File: src/rtl/stepper_driver.sv
// stepper_driver: full-step bipolar stepper driver with rising-edge command intake,
// fixed step period and a signed soft position limit around home.
module stepper_driver #(
    parameter logic [15:0] STEP_PERIOD = 16'd50000,
    parameter logic [15:0] POS_LIMIT   = 16'd200,
    parameter bit          HOLD        = 1'b1
) (
    input  logic        clock,
    input  logic        reset,
    input  logic        dir,
    input  logic [7:0]  val,
    input  logic        cmd_valid,
    output logic [3:0]  coil,
    output logic        busy,
    output logic        move_done,
    output logic        limit_hit,
    output logic        cmd_dropped,
    output logic [15:0] position
);
    typedef enum logic [1:0] {IDLE, WAIT, DONE} state_t;
    localparam logic signed [15:0] POS_MAX = signed'(POS_LIMIT);
    localparam logic signed [15:0] POS_MIN = -POS_MAX;
    state_t state, state_nx;
    logic cmd_valid_q, rise, dir_q, limit_q, armed, blocked;
    logic [7:0] remaining;
    logic [15:0] timer;
    logic [1:0] index;
    logic signed [15:0] pos;
    always_comb begin
        rise = cmd_valid & ~cmd_valid_q;
        blocked = dir_q ? (pos == POS_MAX) : (pos == POS_MIN);
        state_nx = state == IDLE ? (rise ? (val == 8'd0 ? DONE : WAIT) : IDLE) :
                   state == WAIT ? ((timer == 16'd0 && (blocked || remaining == 8'd1)) ? DONE : WAIT) :
                   IDLE;
        busy = state != IDLE;
        move_done = state == DONE;
        limit_hit = move_done & limit_q;
        position = pos;
        // Coils stay dark after reset until the first move, so reset truly de-energises.
        coil = !(busy || (HOLD && armed)) ? 4'b0000 :
               index == 2'd0 ? 4'b0011 :
               index == 2'd1 ? 4'b0110 :
               index == 2'd2 ? 4'b1100 : 4'b1001;
    end
    always_ff @(posedge clock or negedge reset) begin
        if (!reset) begin
            state <= IDLE;
            cmd_valid_q <= 1'b0;
            cmd_dropped <= 1'b0;
            dir_q <= 1'b0;
            limit_q <= 1'b0;
            armed <= 1'b0;
            remaining <= 8'd0;
            timer <= 16'd0;
            index <= 2'd0;
            pos <= 16'sd0;
        end else begin
            state <= state_nx;
            cmd_valid_q <= cmd_valid;
            cmd_dropped <= rise && state != IDLE;
            if (state == IDLE && rise) begin
                dir_q <= dir;
                remaining <= val;
                timer <= STEP_PERIOD - 16'd1;
                limit_q <= 1'b0;
                armed <= 1'b1;
            end else if (state == WAIT) begin
                if (timer != 16'd0)
                    timer <= timer - 16'd1;
                else if (blocked)
                    limit_q <= 1'b1;
                else begin
                    index <= dir_q ? index + 2'd1 : index - 2'd1;
                    pos <= dir_q ? pos + 16'sd1 : pos - 16'sd1;
                    remaining <= remaining - 8'd1;
                    timer <= STEP_PERIOD - 16'd1;
                end
            end
        end
    end
endmodule
File: config.mk
export PLATFORM = asap7
export DESIGN_NAME = stepper_driver
export DESIGN_NICKNAME = d
export VERILOG_FILES = /design/src/rtl/stepper_driver.sv
export SDC_FILE = /design/constraint.sdc
export NUM_CORES = 1
export LEC_CHECK = 0
export ABC_CLOCK_PERIOD_IN_PS = 1050
export BUFFER_PORTS_ARGS = -buffer_cell BUFx2_ASAP7_75t_R
export CAP_MARGIN = 20
export CELL_PAD_IN_SITES_DETAIL_PLACEMENT = 0
export CELL_PAD_IN_SITES_GLOBAL_PLACEMENT = 1
export CORE_UTILIZATION = 52
export CORNER = TC
export DETAILED_ROUTE_END_ITERATION = 10
export HOLD_SLACK_MARGIN = 12.0
export PLACE_DENSITY_LB_ADDON = 0.1
export SYNTH_ARGS = -nofsm -noshare
export SYNTH_HDL_FRONTEND = slang
export SYNTH_SLANG_ARGS = --single-unit
File: constraint.sdc
# times in ps, capacitances in fF
create_clock -name clock -period 1050 [get_ports clock]
set_input_delay 157.5 -clock clock [delete_from_list [all_inputs] [get_ports clock]]
set_output_delay 157.5 -clock clock [all_outputs]
set_load 2 [all_outputs]
==> run_results.csv, run 1 <==
group,metric,value,unit
route,wirelength,968,um
setup_path,worstPathMaxFanout,28,
logic_synthesis,synth_cells,370,
power,net-switching-power,57.4,uW
die,start_util,53.3,%
route,via_per_inst,7.06,
logic_synthesis,ys_types,40,
place,hpwl,677,um
setup_path,crit_arrival,549,ps
grt,groute.usage.overall,8.70,%
power,swShare,37.8,%
setup_path,critPathMostFrequentCell,"OR5x1",
timing,setup_tns,0,ps
layout,drive_gt1_share,33.3,%
die,core_area,96.1,um^2
power,powerDensity,2700,nW/um^2
logic_synthesis,ys_seq_area_share,36.3,%
setup_path,cp_slowest_cell,"DFFASRHQNx1",
grt,grt_overflow,0,
power,p_clk_share,18.5,%
cts,hold_buffers,0,
cts,cts.sinks,49,
status,status,"complete, no violations",
logic_synthesis,synth_flop_cell,"DFFASRHQNx1",
power,vdd_drop_max,0.867,mV
die,die-area,142,um^2
grt,grt_pass1_wl,1600,um
grt,grt_pass1_vias,3328,
logic_synthesis,synth.most_common_cell,"DFFASRHQNx1",
timing,finalCriticalPeriod,505,ps
timing,hold_violations,0,
route,drt_iter0_drc,95,
cts,ctsLongestPathBuffers,2,
timing,slew_violations,0,
die,die_x,11.9,um
cts,clkLatencyLatePin,59,ps
timing,fmax,1.98,GHz
layout,finalNetCount,448,
die,rows,36,
setup_path,crit_chain,"INVx4 -> FAx1 -> INVx1 -> OR5x1 -> OA21x2 -> OR5x1 -> AO21x1 -> XNOR2x2",
die,die_y,11.9,um
die,ios,36,
logic_synthesis,yosysWarnings,1,
timing,period_share,48.1,%
setup_path,worstSetupPathType,"reg -> reg",
logic_synthesis,avgSynthCellArea,0.138,um^2
cts,htree_levels,2,
route,antenna_left,0,
timing,grt_setup_unrepaired,"no",
cts,numCtsBuffers,5,
cts,clk_pin_slew_worst_paths,47,ps
logic_synthesis,synth_top_cell_area_share,36.3,%
power,p_int,94.4,uW
timing,max_slew.worst_pin.slew,226,ps
layout,syn2layout_area_growth,9.79,%
cts,tritoncts,"built",
place,port_buffers,35,
logic_synthesis,yosysTopAreaCell,"DFFASRHQNx1",
logic_synthesis,synth_area_leaders,"DFFASRHQNx1 (36%), XNOR2x2 (6.3%), AND3x1 (5.0%), AND2x2 (3.8%), OA21x2 (3.6%)",
power,seqPwrFrac,42.4,%
timing,relSlewSlack,29.2,%
grt,grt_max_degree,50,
cts,cts_setup_buffers,0,
setup_path,worstPathRequired,1094,ps
worst_hold_path,hold_path_class,"reg -> reg",
layout,num_antenna_cells,0,
job,drv_cap,0,
route,wire_per_inst,1.91,um
logic_synthesis,async_flop_share,100,%
logic_synthesis,synthTopCellsByCount,"DFFASRHQNx1 (49), INVx1 (38), AND3x1 (29)",
route,first_pass_iters,3,
place,globalplace.congestion,0.547,
power,p_leak,46.1,nW
setup_path,startpoint_type,"register",
route,drc_errors,0,
cts,cts_resized,0,
setup_path,cpPeakStageDelay,158,ps
logic_synthesis,ys_ff_latch,49,
power,combPwrFrac,39.1,%
timing,hold_ws,55.7,ps
timing,setup_violations,0,
cts,root_buffer,"BUFx2",
timing,skew,7.46,ps
setup_path,critPathCaptureType,"register",
route,dr_total_vias,3585,
logic_synthesis,mappedNetlistArea,51.2,um^2
power by group through the flow:
stage / clock, mW / sequential, mW / combinational (mW)
2_1_floorplan: 0 / 0.0617 / 0.0599
3_3_place_gp: 0 / 0.0658 / 0.0588
3_5_place_dp: 0 / 0.0661 / 0.0591
4_1_cts: 0.0285 / 0.0644 / 0.0594
5_1_grt: 0.0298 / 0.0654 / 0.0624
6_report: 0.0281 / 0.0644 / 0.0594
final cells by class:
class	instances	area (um^2)
Clock buffer	6	0.569
Tap cell	72	2.10
Clock inverter	2	0.146
Multi-Input combinational cell	252	28.2
Sequential cell	49	18.6
Fill cell	543	39.8
Timing Repair Buffer	35	2.55
Inverter	43	1.98
Tie cell	49	2.14
cell usage in the layout, fill, tap and decap left out, types with 9 or more instances in the layout:
cell | netlist | layout
INVx1 | 38 | 38
OR2x2 | 10 | 10
OA21x2 | 18 | 18
XNOR2x2 | 20 | 20
NAND2x1 | 18 | 18
XOR2x2 | 10 | 10
TIEHIx1 | 1 | 49
BUFx2 | 14 | 40
DFFASRHQNx1 | 49 | 49
OR5x1 | 14 | 14
OR3x1 | 13 | 13
OR4x1 | 10 | 10
OA211x2 | 10 | 10
AND2x2 | 22 | 22
AND3x1 | 29 | 29
AND4x1 | 9 | 9
AO21x1 | 17 | 17
flip-flops by register name, indices dropped and copies added (netlist names):
| signal | count |
|---|---|
| index | 2 |
| cmd_valid_q | 1 |
| cmd_dropped | 1 |
| position | 16 |
| dir_q | 1 |
| armed | 1 |
| state | 2 |
| limit_q | 1 |
| remaining | 8 |
| timer | 16 |
worst paths after layout:
check	end	from	depth (start not counted)	slack (ps)
max	position[14]	dir_q	8	545
min	armed	armed	1	56
max reg2reg	position[14]	dir_q	8	545
min reg2reg	armed	armed	1	56
max in group asynchronous	state[1]	reset	1	866
min in group asynchronous	position[5]	reset	1	131
worst max-delay path, delay by kind of cell (launching register included):
kind / cells / cell delay (ps)
adders and majority gates: 1 / 47
buffers and inverters: 2 / 91
AOI/OAI and AO/OA: 2 / 53
xor gates and xnor gates: 1 / 28
DFF: 1 / 158
and+or+nand+nor: 2 / 107
metrics by stage:
stage | power, mW | util [%] | setup WS (ps) | area (um^2) | std cells
global placement | 0.125 | 57.8 | 565 | 55.5 | 500
global route | 0.158 | 58.5 | 532 | 56.2 | 508
detailed placement | 0.125 | 57.8 | 556 | 55.5 | 500
floorplan | 0.122 | - | 652 | 53.3 | 418
finish | 0.152 | 58.5 | 545 | 56.2 | 508
CTS | 0.152 | 58.5 | 548 | 56.2 | 508
per-layer routing:
layer,routed length (um),GRT usage [%]
M2,375,20.6
M3,497,17.9
M4,70,1.59
M5,24,2.22
M6,0,0
M7,0,0
cell families (layout without fill, tap and decap cells):
group,after synthesis,in the layout,synth area share [%]
simple gates,146,146,28.1
xor+xnor,37,37,11.8
flops,49,49,36.3
fa+ha+maj,1,1,0.399
buf+inv,68,86,8.65
other cells,1,49,0.0854
compound gates,68,68,14.7
Power figures use the tool's default switching activity.
==> run 2: changes to the inputs <==
--- a/config.mk
+++ b/config.mk
@@ -5,12 +5,12 @@
 export SDC_FILE = /design/constraint.sdc
 export NUM_CORES = 1
 export LEC_CHECK = 0
-export ABC_CLOCK_PERIOD_IN_PS = 1050
+export ABC_CLOCK_PERIOD_IN_PS = 500
 export BUFFER_PORTS_ARGS = -buffer_cell BUFx2_ASAP7_75t_R
 export CAP_MARGIN = 20
 export CELL_PAD_IN_SITES_DETAIL_PLACEMENT = 0
 export CELL_PAD_IN_SITES_GLOBAL_PLACEMENT = 1
-export CORE_UTILIZATION = 52
+export CORE_UTILIZATION = 49
 export CORNER = TC
 export DETAILED_ROUTE_END_ITERATION = 10
 export HOLD_SLACK_MARGIN = 12.0
==> constraint.sdc (replaced) <==
# times in ps, capacitances in fF
create_clock -name clock -period 500 [get_ports clock]
set_input_delay 75 -clock clock [delete_from_list [all_inputs] [get_ports clock]]
set_output_delay 75 -clock clock [all_outputs]
set_load 2 [all_outputs]
==> run 2 against run 1 <==
Cell count rose by 1.2%. Largest power group is now combinational cells. Non-clock buffer count grew 4. Worst hold slack got worse by 23 ps. Combinational power grew 120%. Count of clock-buffer cells in the layout grew 2. Highest routed layer unchanged. Routed wire length rose by 0.62%. Flip-flop and latch count did not move. Clock power rose by 140%. Via count grew 2.1%. Maximum frequency up 29%. Sequential power is 100% higher.
==> run_results.csv, run 2 (synthesis results as in run 1) <==
group,metric,value,unit
status,status,"complete, no violations",
worst_hold_path,hold_depth,2,
cts,htree_levels,2,
route,wire_per_inst,1.89,um
timing,fmax,2.55,GHz
die,start_util,50.5,%
power,swShare,36.3,%
place,hpwl,688,um
power,combPwrFrac,39.8,%
place,dp_slack,119,ps
power,p_int,210,uW
worst_hold_path,worstHoldStart,"cmd_valid",
job,drv_cap,0,
timing,setup_ws,107,ps
setup_path,r2r_end,"position[14]",
setup_path,crit_arrival,436,ps
die,rows,37,
layout,stdcell_area,56.8,um^2
route,antenna_left,0,
setup_path,startpoint,"position[0]",
cts,clk_pin_slew_worst_paths,43,ps
power,seqPwrFrac,39.4,%
die,die_y,12.2,um
route,m4_length,69,um
timing,setup_tns,0,ps
route,dr_total_vias,3662,
die,core_area,101,um^2
setup_path,r2r_slack,107,ps
setup_path,critPathCaptureType,"register",
setup_path,worstSetupPathType,"reg -> reg",
setup_path,worstPathRequired,543,ps
layout,mostFrequentLayoutCells,"DFFASRHQNx1 (49), TIEHIx1 (49), BUFx2 (41)",
die,die_x,12.2,um
layout,drive_gt1_share,33.9,%
grt,grt_max_degree,50,
cts,ctsLongestPathBuffers,2,
timing,finalCriticalPeriod,393,ps
setup_path,reg2regPathDepth,7,
timing,max_slew.worst_pin.slew,228,ps
timing,skew,6.69,ps
power,powerDensity,5800,nW/um^2
power,totalPowerFinal,330,uW
cts,hold_buffers,0,
route,m2_length,385,um
die,die-area,149,um^2
cts,clkLatencyLatePin,59,ps
place,place_area,55.8,um^2
power,vdd_drop_max,2.46,mV
setup_path,r2r-start,"position[0]",
die,ios,36,
worst_hold_path,hold_path_class,"in -> reg",
power,net-switching-power,119,uW
cts,cts.sinks,49,
power,p_leak,47.0,nW
route,via_per_inst,7.12,
route,wl_m3,499,um
cts,cts_setup_buffers,0,
timing,grt_setup_unrepaired,"no",
route,drt_iter0_drc,67,
cts,root_buffer,"BUFx2",
timing,hold_violations,0,
cts,tritoncts,"built",
timing,setup_violations,0,
layout,finalNetCount,452,
cts,numCtsBuffers,5,
setup_path,startpoint_type,"register",
place,globalplace.congestion,0.548,
layout,num_antenna_cells,0,
cts,cts_resized,0,
place,port_buffers,35,
grt,groute.usage.overall,8.25,%
timing,relSlewSlack,28.7,%
route,top_layer,"M5",
timing,hold_ws,32.6,ps
grt,grt_pass1_wl,1630,um
route,first_pass_iters,4,
grt,grt_pass1_vias,3390,
worst_hold_path,holdPathEnd,"cmd_valid_q",
route,drc_errors,0,
timing,slew_violations,0,
layout,syn2layout_area_growth,11.0,%
grt,grt_overflow,0,
route,wirelength,974,um
setup_path,worstPathMaxFanout,11,
power,p_clk_share,20.9,%
timing,period_share,78.5,%
run 2: cell count changes in the layout (fill, tap and decap cells not counted):
cell and delta:
BUFx3 +3, BUFx8 +2, INVx3 -2, BUFx2 +1
run 2: worst max path at each step:
| stage | to | slack [ps] |
|---|---|---|
| after global placement | position[14] | 123 |
| after CTS | position[14] | 110 |
| after detailed placement | position[14] | 119 |
| after global routing | position[14] | 97 |
| final | position[14] | 107 |
| after floorplan | position[14] | 102 |
run 2: stage by stage:
stage,util [%],instances
floorplan,-,418
global placement,55.1,505
detailed placement,55.1,505
CTS,56.0,513
global route,56.0,514
finish,56.0,514
run 2: final cells by class:
class	instances	area, um^2
sequential	49	18.6
multi-input combinational	252	28.2
inverter	43	1.98
tie	49	2.14
clock buffer	8	0.919
fill	579	44.6
tap	74	2.16
timing repair buffer	39	2.89
run 2: power groups by stage:
stage / sequential (mW) / combinational, mW / clock (mW)
6_report: 0.130 / 0.131 / 0.0688
5_1_grt: 0.132 / 0.138 / 0.0737
4_1_cts: 0.130 / 0.131 / 0.0701
3_5_place_dp: 0.133 / 0.130 / 0
3_3_place_gp: 0.133 / 0.129 / 0
2_1_floorplan: 0.130 / 0.126 / 0
run 2: per-layer routing:
| metal | track usage (%) | vias up |
|---|---|---|
| M3 | 17.0 | 183 |
| M6 | 0 | 0 |
| M1 | - | 1360 |
| M4 | 2.30 | 23 |
| M2 | 19.0 | 2096 |
| M5 | 1.91 | 0 |
| M7 | 0 | - |
run 2: worst max-delay path, stage by stage (launching register included):
cell	delay, ps
DFFASRHQNx1	107
FAx1	47
INVx1	36
OR5x1	61
OA21x2	28
OR5x1	45
AO21x1	24
XNOR2x2	28
==> run 3: changes to the inputs <==
--- a/config.mk
+++ b/config.mk
@@ -5,7 +5,7 @@
 export SDC_FILE = /design/constraint.sdc
 export NUM_CORES = 1
 export LEC_CHECK = 0
-export ABC_CLOCK_PERIOD_IN_PS = 500
+export ABC_CLOCK_PERIOD_IN_PS = 395
 export BUFFER_PORTS_ARGS = -buffer_cell BUFx2_ASAP7_75t_R
 export CAP_MARGIN = 20
 export CELL_PAD_IN_SITES_DETAIL_PLACEMENT = 0
==> constraint.sdc (replaced) <==
# times in ps, capacitances in fF
create_clock -name clock -period 395 [get_ports clock]
set_input_delay 59.25 -clock clock [delete_from_list [all_inputs] [get_ports clock]]
set_output_delay 59.25 -clock clock [all_outputs]
set_load 2 [all_outputs]
==> run 3 against run 2 <==
Maximum frequency up 7.6%. Cell count up 1.9%. Global-route usage about the same. Sequential share of layout area down 0.41 points. Worst hold slack worse by 8.6 ps. Largest power group unchanged.
==> run_results.csv, run 3 (synthesis results as in run 1) <==
group,metric,value,unit
worst_hold_path,hold_depth,2,
route,via_per_inst,6.98,
grt,grt_overflow,0,
die,core_area,101,um^2
cts,cts_resized,0,
layout,num_antenna_cells,0,
place,place_area,56.7,um^2
cts,cts.sinks,49,
die,ios,36,
worst_hold_path,hold_path_class,"in -> reg",
cts,cts_setup_buffers,0,
power,p_leak,48.6,nW
route,dr_total_vias,3658,
timing,setup_tns,0,ps
setup_path,critPathMostFrequentCell,"OR5x1",
power,seqPwrFrac,40.4,%
layout,stdcell_area,57.5,um^2
cts,root_buffer,"BUFx2",
grt,use_m3,17.3,%
worst_hold_path,worstHoldStart,"val[1]",
setup_path,startpoint_type,"register",
route,drc_errors,0,
power,combPwrFrac,41.2,%
layout,drive_gt1_share,35.3,%
timing,slew_violations,0,
cts,numCtsBuffers,5,
setup_path,critPathCaptureType,"register",
route,drt_iter0_drc,96,
power,vdd_drop_max,3.11,mV
die,die-area,149,um^2
place,dp_slack,36.0,ps
grt,groute.usage.overall,8.24,%
setup_path,r2r_end,"position[14]",
place,globalplace.congestion,0.546,
power,p_clk_share,18.4,%
route,wirelength,980,um
route,first_pass_iters,4,
timing,relSlewSlack,30.0,%
layout,final_cell_count_no_fill,524,
setup_path,r2r_slack,30,ps
power,net-switching-power,153,uW
setup_path,worstPathRequired,442,ps
die,start_util,50.5,%
route,antenna_left,0,
route,wire_per_inst,1.87,um
status,status,"complete, no violations",
layout,finalNetCount,462,
power,swShare,37.7,%
cts,clkLatencyLatePin,61,ps
cts,htree_levels,2,
grt,top_usage_layer,"M2",
die,die_y,12.2,um
cts,clk_pin_slew_worst_paths,46,ps
setup_path,r2r-start,"position[1]",
layout,mostFrequentLayoutCells,"DFFASRHQNx1 (49), TIEHIx1 (49), BUFx2 (42)",
cts,ctsLongestPathBuffers,2,
place,dp_cells,514,
grt,globalRoutem2Util,18.5,%
setup_path,cpPeakStageDelay,92,ps
setup_path,worstSetupPathType,"reg -> reg",
power,p_int,253,uW
timing,max_slew.worst_pin.slew,224,ps
grt,grt_pass1_vias,3305,
cts,tritoncts,"built",
die,die_x,12.2,um
timing,skew,8.16,ps
timing,setup_ws,29.9,ps
layout,syn2layout_area_growth,12.4,%
timing,setup_violations,0,
setup_path,crit_arrival,413,ps
grt,grt_max_degree,50,
die,rows,37,
timing,hold_violations,0,
place,port_buffers,35,
timing,fmax,2.74,GHz
timing,period_share,92.4,%
timing,grt_setup_unrepaired,"no",
power,powerDensity,7070,nW/um^2
setup_path,crit_chain,"FAx1 -> INVx1 -> OR5x1 -> OA21x2 -> OR5x1 -> AO21x1 -> XNOR2x2",
place,hpwl,711,um
setup_path,reg2regPathDepth,7,
setup_path,cp_slowest_cell,"DFFASRHQNx1",
grt,grt_use_m4,2.19,%
job,drv_cap,0,
power,totalPowerFinal,407,uW
worst_hold_path,holdPathEnd,"remaining[1]",
setup_path,worstPathMaxFanout,7,
cts,hold_buffers,2,
grt,grt_pass1_wl,1610,um
timing,finalCriticalPeriod,365,ps
## run 3: changes by cell type in the layout (fill, tap and decap cells not counted)
| cell | delta |
|---|---|
| BUFx2 | +1 |
| BUFx6f | +1 |
| INVx3 | +2 |
| BUFx3 | +8 |
| BUFx8 | -2 |
## run 3: worst max path at each step
stage,slack [ps],startpoint,end,depth (start not counted)
finish,30,position[1],position[14],7
global placement,40,position[1],position[14],7
CTS,32,position[1],position[14],7
global route,22,position[1],position[14],7
floorplan,3,dir_q,position[14],11
detailed placement,36,position[1],position[14],7
## run 3: per-layer routing
layer  vias up  wire length, um
M7           -                0
M6           0                0
M5           0               27
M4          28               74
M3         178              512
M2        2073              365
M1        1379                -
## run 3: worst max-delay path, delay by kind of cell, from the launching register on
family / cells / cell delay, ps
buf+inv: 1 / 35
fa+ha+maj: 1 / 46
simple gates: 2 / 100
xor+xnor: 1 / 28
flops: 1 / 92
compound gates: 2 / 51
## run 3: cell type report
class / count / area (um^2)
fillers: 579 / 43.9
multi-input cells: 252 / 28.2
flip-flops and latches: 49 / 18.6
repair buffers: 49 / 3.81
well taps: 74 / 2.16
tie cells: 49 / 2.14
inverters: 43 / 1.98
clock buffers: 6 / 0.569
clock inverters: 2 / 0.146
## run 3: through the flow
step                util, %  hold slack (ps)
finish                 56.7             24.0
global route           56.7             18.4
CTS                    56.7             21.8
detailed placement     55.9             56.6
global placement       55.9             56.3
floorplan                 -             38.1
## run 3: power by group through the flow
stage | Sequential (mW) | Clock (mW) | Combinational (mW)
floorplan | 0.164 | 0 | 0.159
global placement | 0.168 | 0 | 0.166
detailed placement | 0.169 | 0 | 0.166
CTS | 0.165 | 0.0770 | 0.167
global route | 0.167 | 0.0817 | 0.176
finish | 0.164 | 0.0749 | 0.167
